File: src/rtl/seven_seg_pkg.sv
`default_nettype none
// ============================================================================
//  Module      : seven_seg_pkg
//  Description : Shared constants for the seven-segment display multiplexer:
//                active-low hex segment patterns ({a,b,c,d,e,f,g}, a = bit 6),
//                the all-off pattern and the BLANK/DRIVE FSM state encoding.
//  Revision    : 1.0 - initial release
// ============================================================================
package seven_seg_pkg;

  localparam logic [6:0] SEG_0   = 7'h01;
  localparam logic [6:0] SEG_1   = 7'h4F;
  localparam logic [6:0] SEG_2   = 7'h12;
  localparam logic [6:0] SEG_3   = 7'h06;
  localparam logic [6:0] SEG_4   = 7'h4C;
  localparam logic [6:0] SEG_5   = 7'h24;
  localparam logic [6:0] SEG_6   = 7'h20;
  localparam logic [6:0] SEG_7   = 7'h0F;
  localparam logic [6:0] SEG_8   = 7'h00;
  localparam logic [6:0] SEG_9   = 7'h04;
  localparam logic [6:0] SEG_A   = 7'h08;
  localparam logic [6:0] SEG_B   = 7'h60;
  localparam logic [6:0] SEG_C   = 7'h31;
  localparam logic [6:0] SEG_D   = 7'h42;
  localparam logic [6:0] SEG_E   = 7'h30;
  localparam logic [6:0] SEG_F   = 7'h38;
  localparam logic [6:0] SEG_OFF = 7'h7F;

  typedef enum logic [0:0] {
    ST_BLANK = 1'b0,
    ST_DRIVE = 1'b1
  } state_t;

endpackage
`default_nettype wire

File: src/rtl/hex_to_seg.sv
`default_nettype none
// ============================================================================
//  Module      : hex_to_seg
//  Description : Combinational 4-bit hex to 7-segment decoder, active-low
//                cathodes ordered {a,b,c,d,e,f,g}.
//  Revision    : 1.0 - initial release
// ============================================================================
module hex_to_seg (
  input  logic [3:0] nibble,
  output logic [6:0] seg
);

  import seven_seg_pkg::*;

  // Map each hex value to its segment pattern.
  always_comb begin
    seg = SEG_OFF;
    case (nibble)
      4'h0: seg = SEG_0;
      4'h1: seg = SEG_1;
      4'h2: seg = SEG_2;
      4'h3: seg = SEG_3;
      4'h4: seg = SEG_4;
      4'h5: seg = SEG_5;
      4'h6: seg = SEG_6;
      4'h7: seg = SEG_7;
      4'h8: seg = SEG_8;
      4'h9: seg = SEG_9;
      4'hA: seg = SEG_A;
      4'hB: seg = SEG_B;
      4'hC: seg = SEG_C;
      4'hD: seg = SEG_D;
      4'hE: seg = SEG_E;
      4'hF: seg = SEG_F;
      default: seg = SEG_OFF;
    endcase
  end

endmodule
`default_nettype wire

File: src/rtl/seven_seg_mux.sv
`default_nettype none
// ============================================================================
//  Module      : seven_seg_mux
//  Description : Time-multiplexed driver for a common-anode seven-segment
//                display. Each tick advances to the next digit after an
//                anti-ghosting blank interval. All display outputs registered.
//                Optional leading-zero blanking: define SEVEN_SEG_MUX_LZB_EN.
//  Revision    : 1.0 - initial release
// ============================================================================
module seven_seg_mux #(
  parameter int NUM_DIGITS   = 8,
  parameter int BLANK_CYCLES = 100,
  parameter int IDX_W        = 3
) (
  input  logic                    clk,
  input  logic                    rst,
  input  logic                    tick,
  input  logic [4*NUM_DIGITS-1:0] data,
  input  logic [NUM_DIGITS-1:0]   dp,
  input  logic [NUM_DIGITS-1:0]   digit_en,
  output logic [NUM_DIGITS-1:0]   an,
  output logic [6:0]              seg,
  output logic                    dp_n,
  output logic [IDX_W-1:0]        digit_idx
);

  import seven_seg_pkg::*;

  // A zero-length blank would never leave BLANK cleanly, so it is stretched to one cycle.
  localparam int              BLANK_EFF = (BLANK_CYCLES < 1) ? 1 : BLANK_CYCLES;
  localparam int              CNT_W     = (BLANK_EFF > 1) ? $clog2(BLANK_EFF) : 1;
  localparam logic [CNT_W-1:0] CNT_LAST = CNT_W'(BLANK_EFF - 1);
  localparam logic [IDX_W-1:0] IDX_LAST = IDX_W'(NUM_DIGITS - 1);

  state_t                  state;
  state_t                  state_nxt;
  logic [CNT_W-1:0]        blank_cnt;
  logic [CNT_W-1:0]        blank_cnt_nxt;
  logic [IDX_W-1:0]        idx_nxt;
  logic [NUM_DIGITS-1:0]   an_nxt;
  logic [6:0]              seg_nxt;
  logic                    dp_n_nxt;

  logic [3:0]              cur_nibble;
  logic                    cur_dp;
  logic [6:0]              cur_seg;
  logic [NUM_DIGITS-1:0]   drive_an;
  logic [NUM_DIGITS-1:0]   suppress;

`ifdef SEVEN_SEG_MUX_LZB_EN
  // Hide a zero digit when every enabled digit above it is also zero; digit 0 and dp digits always show.
  always_comb begin
    logic zeros_above;
    suppress    = '0;
    zeros_above = 1'b1;
    for (int i = NUM_DIGITS - 1; i >= 0; i--) begin
      if ((i != 0) && !dp[i] && (data[4*i +: 4] == 4'h0) && zeros_above) begin
        suppress[i] = 1'b1;
      end
      if (digit_en[i] && (data[4*i +: 4] != 4'h0)) begin
        zeros_above = 1'b0;
      end
    end
  end
`else
  assign suppress = '0;
`endif

  // Select the current digit's nibble and dp, and build its one-cold anode vector.
  always_comb begin
    cur_nibble = 4'h0;
    cur_dp     = 1'b0;
    drive_an   = '1;
    for (int i = 0; i < NUM_DIGITS; i++) begin
      if (digit_idx == IDX_W'(i)) begin
        cur_nibble  = data[4*i +: 4];
        cur_dp      = dp[i];
        drive_an[i] = ~(digit_en[i] & ~suppress[i]);
      end
    end
  end

  hex_to_seg u_hex_to_seg (
    .nibble (cur_nibble),
    .seg    (cur_seg)
  );

  // Next-state and next-output logic: outputs are blank unless a digit is being driven.
  always_comb begin
    state_nxt     = state;
    blank_cnt_nxt = blank_cnt;
    idx_nxt       = digit_idx;
    an_nxt        = '1;
    seg_nxt       = SEG_OFF;
    dp_n_nxt      = 1'b1;
    case (state)
      ST_BLANK: begin
        if (blank_cnt == CNT_LAST) begin
          state_nxt     = ST_DRIVE;
          blank_cnt_nxt = '0;
          an_nxt        = drive_an;
          seg_nxt       = cur_seg;
          dp_n_nxt      = ~cur_dp;
        end else begin
          blank_cnt_nxt = blank_cnt + CNT_W'(1);
        end
      end
      ST_DRIVE: begin
        if (tick) begin
          idx_nxt       = (digit_idx == IDX_LAST) ? '0 : digit_idx + IDX_W'(1);
          state_nxt     = ST_BLANK;
          blank_cnt_nxt = '0;
        end else begin
          an_nxt   = drive_an;
          seg_nxt  = cur_seg;
          dp_n_nxt = ~cur_dp;
        end
      end
      default: begin
        state_nxt     = ST_BLANK;
        blank_cnt_nxt = '0;
      end
    endcase
  end

  // State, counter, digit index and display output registers.
  always_ff @(posedge clk or posedge rst) begin
    if (rst) begin
      state     <= ST_BLANK;
      blank_cnt <= '0;
      digit_idx <= '0;
      an        <= '1;
      seg       <= SEG_OFF;
      dp_n      <= 1'b1;
    end else begin
      state     <= state_nxt;
      blank_cnt <= blank_cnt_nxt;
      digit_idx <= idx_nxt;
      an        <= an_nxt;
      seg       <= seg_nxt;
      dp_n      <= dp_n_nxt;
    end
  end

endmodule
`default_nettype wire

File: config.mk
export PLATFORM = ihp-sg13g2
export DESIGN_NAME = seven_seg_mux
export DESIGN_NICKNAME = d
export VERILOG_FILES = /design/src/rtl/seven_seg_pkg.sv /design/src/rtl/hex_to_seg.sv /design/src/rtl/seven_seg_mux.sv
export SDC_FILE = /design/constraint.sdc
export NUM_CORES = 1
export LEC_CHECK = 0
export ABC_CLOCK_PERIOD_IN_PS = 3000
export BUFFER_PORTS_ARGS = -buffer_cell sg13g2_buf_2
export CAP_MARGIN = 15
export CORE_ASPECT_RATIO = 1.1
export CORE_MARGIN = 24
export CORE_UTILIZATION = 50
export DETAILED_ROUTE_END_ITERATION = 7
export HOLD_SLACK_MARGIN = 0.05
export PLACE_DENSITY = 0.81
export SETUP_SLACK_MARGIN = 0.02
export SYNTH_ARGS = -nofsm -noshare
export SYNTH_HDL_FRONTEND = slang
export SYNTH_SLANG_ARGS = --single-unit
File: constraint.sdc
create_clock -name clk -period 3 [get_ports clk]
set_input_delay 0.6 -clock clk [delete_from_list [all_inputs] [get_ports clk]]
set_output_delay 0.6 -clock clk [all_outputs]
set_load 0.02 [all_outputs]
# --- Word level (Yosys, flattened, before mapping) ---
# Memories as Yosys holds them, arrays and structs flattened.
# Cells that the tools add are included.
word_totals:
  ff_bits: 27
  latchBits: 0
  mem_bits_rw: 0
  mem_bits_ro: 112
  in_bits: 51
  out_inout_bits: 19
  elab_cells: 70
  n_memories: 1
memory_table:
  columns: ["name", "words", "word_bits", "read_ports", "rd_ports_with_merged_regs", "write_ports", "line", "source"]
  rows:
  - ["(no name shown)", 16, 7, 1, 0, 0, "hex_to_seg.sv:18", "case (nibble)"]
classes:
  add_sub_neg: 2
  mul: 0
  div_mod_pow: 0
  n_lt_le_gt_ge: 0
  n_eq_ne: 9
  shift: 0
  mux: 40
  bitwise_logic: 10
  reduce_logical: 2
ops:
  columns: ["operator", "n"]
  rows:
  - ["2-to-1 mux 4 bit", 8]
  - ["2-to-1 mux 7 bit", 4]
  - ["one-hot mux 7 bit (2 select lines)", 2]
  - ["2-to-1 mux 1 bit", 20]
  - ["2-to-1 mux 8 bit", 2]
  - ["one-hot mux 8 bit (2 select lines)", 1]
  - ["equality test 3 bit (second input constant)", 4]
  - ["NOT 1 bit", 10]
  - ["adder 7 x 1 -> 7 bit (second input constant)", 1]
  - ["equality test 7 bit (second input constant)", 1]
  - ["equality test 3 x 2 -> 1 bit (second input constant)", 2]
  - ["one-hot mux 1 bit (2 select lines)", 2]
  - ["adder 3 x 1 -> 3 bit (second input constant)", 1]
  - ["equality test 3 x 1 -> 1 bit (second input constant)", 1]
  - ["zero test 3 bit", 1]
  - ["2-to-1 mux 3 bit", 1]
  - ["!= test 2 bit (second input constant)", 1]
  - ["AND reduction 2 bit", 1]

# --- Logic depth before layout (Yosys ltp) ---
logic_depth:
  depth_word: 12
  mapped_depth: 8

# --- Hierarchy ---
# Synthesis repeated with hierarchy kept, for this count alone.
unflattened:
  cells_unflattened: 181
  hier_area_um2: 3047.9
modules_own_cells:
  columns: ["module", "instances", "cells_per_inst", "area_each_um2"]
  rows:
  - ["seven_seg_mux", 1, 147, 2681.4]
  - ["hex_to_seg", 1, 34, 366.4]

# --- Worst setup path after synthesis ---
# No wires, ideal clock.
synth_timing:
  path_type: "input to register"
  from: "input port data[14]"
  to: "register seg[5]"
  t_arrival_ns: 1.369
  required_time_ns: 2.861
  slack_ns: 1.492
  cell_stages: 6
  path_cell_list: "mux4_1 mux2_1 buf_1 nor2b_1 a21o_1 a221oi_1"
synth_between:
  elab_chain_len: 8
  word_cells_on_any_way: 9
synth_rtl:
  columns: ["item", "line", "source"]
  rows:
  - ["start, declared", "seven_seg_mux.sv:18", "input logic [4*NUM_DIGITS-1:0] data,"]
  - ["2-to-1 mux 4 bit (*) (5 in series)", "seven_seg_mux.sv:75", "if (digit_idx == IDX_W'(i)) begin"]
  - ["memory (16 x 7 bit) (*)", null, null]
  - ["2-to-1 mux 7 bit, on equally long branches", "seven_seg_mux.sv:109, seven_seg_mux.sv:98", null]
  - ["one-hot mux 7 bit (2 select lines) (*)", "seven_seg_mux.sv:96", "case (state)"]
  - ["end signal, assigned", "seven_seg_mux.sv:140", "seg <= seg_nxt;"]
  - ["end, declared", "seven_seg_mux.sv:22", "output logic [6:0] seg,"]
# Every way passes the cells marked *; elsewhere a longest branch is shown, timed or not.
# A chain may end at the register's enable or synchronous reset.

# --- Worst setup path in the final report ---
layout_timing:
  from: "register digit_idx[1]"
  to: "register seg[6]"
layout_between:
  elab_chain_len: 12
  word_cells_on_any_way: 20
layout_rtl:
  columns: ["item", "line", "source"]
  rows:
  - ["start, declared", "seven_seg_mux.sv:24", "output logic [IDX_W-1:0] digit_idx"]
  - ["start signal, assigned", "seven_seg_mux.sv:138", "digit_idx <= idx_nxt;"]
  - ["zero test 3 bit", "seven_seg_mux.sv:75", null]
  - ["2-to-1 mux 4 bit (7 in series)", "seven_seg_mux.sv:75", null]
  - ["2-to-1 mux 4 bit (*)", "seven_seg_mux.sv:75", null]
  - ["memory (16 x 7 bit) (*)", null, null]
  - ["2-to-1 mux 7 bit, on equally long branches", "seven_seg_mux.sv:109, seven_seg_mux.sv:98", null]
  - ["one-hot mux 7 bit (2 select lines) (*)", "seven_seg_mux.sv:96", null]
# Marked as above.

==> flow_summary.ini <==
[status]
outcome = completed

[cells_and_area]
fillers = 292
instances_no_fill = 252
multi_input_area_mm2 = 0.001399
antenna_cells = 0
final-seq-area_mm2 = 0.001323
drive_above_1_share_pct = 29.37
syn_to_final_growth_pct = 20.86
nNetsFinal = 304

[floorplanning]
die_area_mm2 = 0.01583
rows = 20
start_util_pct = 54.16
num_tap_cells = 0
die_x_um = 122.2
die_h_um = 129.6
core_area_mm2 = 0.005588
pin_count = 70

[critical_path]
endpoint_kind = register
crit_start = digit_idx[1]$_DFFE_PP0P_
r2r_start = digit_idx[1]$_DFFE_PP0P_
path_cells = buf_1 > mux4_1 > mux2_1 > buf_1 > xor2_1 > mux2_1 > a221oi_1
cp.arrival_ns = 1.71
cp_top_family = multiplexers
cp_num_buf_inv = 2
start_kind = register
r2r_end = seg[6]$_DFF_PP1_
path_depth = 7
crit_path_end = seg[6]$_DFF_PP1_
crit_path_max_incr_delay_ns = 0.30
worstRegToRegCells = 7
crit_required_ns = 3.05
path_class = reg2reg
rrSetupSlack_ns = 1.34
crit_slowest_cell = mux4_1
critPathMaxFanout = 8

[pwr]
switching_power_w = 0.0002186
p_sw_share_pct = 22.81
intPower_w = 0.0007395
p_comb_share_pct = 25.2
irDropWorstVdd_v = 0.004217
power.leakage_nw = 138.7
power_density_mw_per_mm2 = 262.0
total_power_w = 0.0009583
pwr-share-seq_pct = 60.8
clock_power_share_pct = 14.0

[clock_tree]
root_buffer = buf_4
numCtsBuffers = 5
cts_max_level = 2
post-cts-setup-buffer-count = 0
cts_tree = built
cts_hold_buf = 0
clock_latency_ns = 0.20
cts_sinks = 27
cts.repair.resized = 0
cts_buffer_depth = 2
clk_pin_slew_ns = 0.05

[detailed_routing]
drtIter0Drc = 52
metal2_length_mm = 3.078
wl_metal4_um = 43
drc_errors = 0
vias_per_cell = 5.794
routed_wl_mm = 6.708
num_vias = 1460
first_pass_iters = 4
wl_per_cell_um = 26.62
drtAntennaViolNets = 0
metal3_wirelength_mm = 3.586

[logic_synthesis]
netlist_area_mm2 = 0.003026
netlist_instances = 174
synth_fp_nets = 225
synth_seq_cells = 27
ys_seq_area_share_pct = 43.71
synth_cell_types = 27
synth_warnings = 1
syn_avg_cell_area_um2 = 17.39
synthFlopType = dfrbpq_1

[global_route]
grt_start_max_net_pins = 9
antenna_found_initial = 0
track_usage_pct = 6.006
grt_pass1_wl_mm = 10.19
grt_overflow = 0
grt_pass1_vias = 1582

[sta]
rsz0062_at_grt = false
drv_slew = 0
layout_min_cycle_time_ns = 1.656
fin_tns_setup_ns = 0
setup_ws_ns = 1.344
period_share_pct = 55.20
tightest_slew_ns = 0.3449
fin_skew_ns = 0.003250
drv_fanout = 0
max_slew_margin_pct = 86.25
hold_viol = 0
fmaxAchievable_mhz = 603.8
hold_slack_ns = 0.3201
setup_violations = 0

[placement]
hpwl_mm = 5.629
place_ws_ns = 1.289
place_congestion = 0.6035
io_buffers = 69
place_inst = 246

[flow_run]
cap_violations = 0

[worst_hold_path]
min_from = blank_cnt[3]$_DFFE_PP0P_
hp-class = reg2reg
-- final cells by class --
cell class | instances | area share [%]
multi-input cells | 112 | 38.24
flip-flops and latches | 27 | 36.16
repair buffers | 83 | 19.89
inverters | 24 | 3.571
clock buffers | 5 | 1.984
clock inverters | 1 | 0.1488
-- how the worst min path moves through the flow --
stage / end / slack (ns) / cells past startpoint
final: blank_cnt[3]$_DFFE_PP0P_ / 0.32 / 2
after global placement: blank_cnt[3]$_DFFE_PP0P_ / 0.30 / 2
after detailed placement: blank_cnt[3]$_DFFE_PP0P_ / 0.32 / 2
after global routing: blank_cnt[3]$_DFFE_PP0P_ / 0.35 / 2
after floorplan: blank_cnt[3]$_DFFE_PP0P_ / 0.28 / 2
after CTS: blank_cnt[3]$_DFFE_PP0P_ / 0.32 / 2
-- power by group through the flow --
stage | Combinational, W | Sequential (W) | Clock [W]
6_report | 0.000242 | 0.000582 | 0.000134
5_1_grt | 0.000269 | 0.000586 | 0.000150
4_1_cts | 0.000242 | 0.000582 | 0.000137
3_5_place_dp | 0.000241 | 0.000588 | 0
3_3_place_gp | 0.000233 | 0.000588 | 0
2_1_floorplan | 0.000200 | 0.000580 | 0
-- metrics by stage --
stage	instance area (um^2)	utilization [%]
after floorplan	3026	-
after global placement	3580	64.06
after detailed placement	3580	64.06
after CTS	3658	65.45
after global routing	3658	65.45
final	3658	65.45
-- cells in the mapped netlist, types with 3 or more instances --
| cell | n | area share (%) |
|---|---|---|
| dfrbpq_1 | 27 | 44 |
| inv_1 | 24 | 4.3 |
| nor2_1 | 15 | 3.6 |
| o21ai_1 | 11 | 3.3 |
| a221oi_1 | 10 | 4.8 |
| mux2_1 | 9 | 5.4 |
| buf_1 | 7 | 1.7 |
| nor2b_1 | 7 | 2.1 |
| mux4_1 | 6 | 7.6 |
| and2_1 | 5 | 1.5 |
| and3_1 | 5 | 2.1 |
| nand2_1 | 5 | 1.2 |
| nand2b_1 | 5 | 1.5 |
| nand3_1 | 5 | 1.5 |
| and4_1 | 4 | 1.9 |
| nor3_1 | 4 | 1.2 |
| xnor2_1 | 4 | 1.9 |
| xor2_1 | 4 | 1.9 |
| a22oi_1 | 3 | 1.1 |
| nand4_1 | 3 | 1.1 |
-- cell usage in the layout (no fill, tap or decap), drive strengths merged --
master | netlist | final
and3 | 5 | 5
nor2 | 15 | 15
nor3 | 4 | 4
dfrbpq | 27 | 27
xnor2 | 4 | 4
a22oi | 3 | 3
buf | 11 | 88
xor2 | 4 | 4
nor2b | 7 | 7
mux4 | 6 | 6
and2 | 5 | 5
a21oi | 1 | 1
nand3 | 5 | 5
nand2b | 5 | 5
o21ai | 11 | 11
mux2 | 9 | 9
and4 | 4 | 4
nand4 | 3 | 3
a221oi | 10 | 10
nand3b | 2 | 2
or2 | 2 | 2
a21o | 2 | 2
nand2 | 5 | 5
inv | 24 | 25
-- per-layer routing --
metal / vias to the layer above / track usage, % / share of wire, %
Metal1: 786 / - / -
Metal4: 0 / 0 / 0.64
Metal3: 16 / 11.24 / 53
Metal2: 658 / 12.92 / 46
Metal5: - / 0 / 0
-- worst register-to-register path: cells and delay by family, from the launching register on --
kind	cells	stage delay [ns]
compound gates	1	0.13
mux	3	0.58
flops	1	0.28
xor+xnor	1	0.14
buf+inv	2	0.39
-- flip-flops by register name, summed over array words and instances, names as in the netlist --
register	flops
seg	7
state	1
blank_cnt	7
digit_idx	3
dp_n	1
an	8
-- cells by family (layout without fill, tap and decap cells) --
kind of cell | Yosys count | after routing | share of synthesized area [%]
xor+xnor | 8 | 8 | 3.837
flops | 27 | 27 | 43.71
simple gates | 62 | 62 | 19.13
buf+inv | 35 | 113 | 10.07
mux | 15 | 15 | 12.95
compound gates | 27 | 27 | 10.31
No activity file was read; power rests on OpenSTA's default activity.
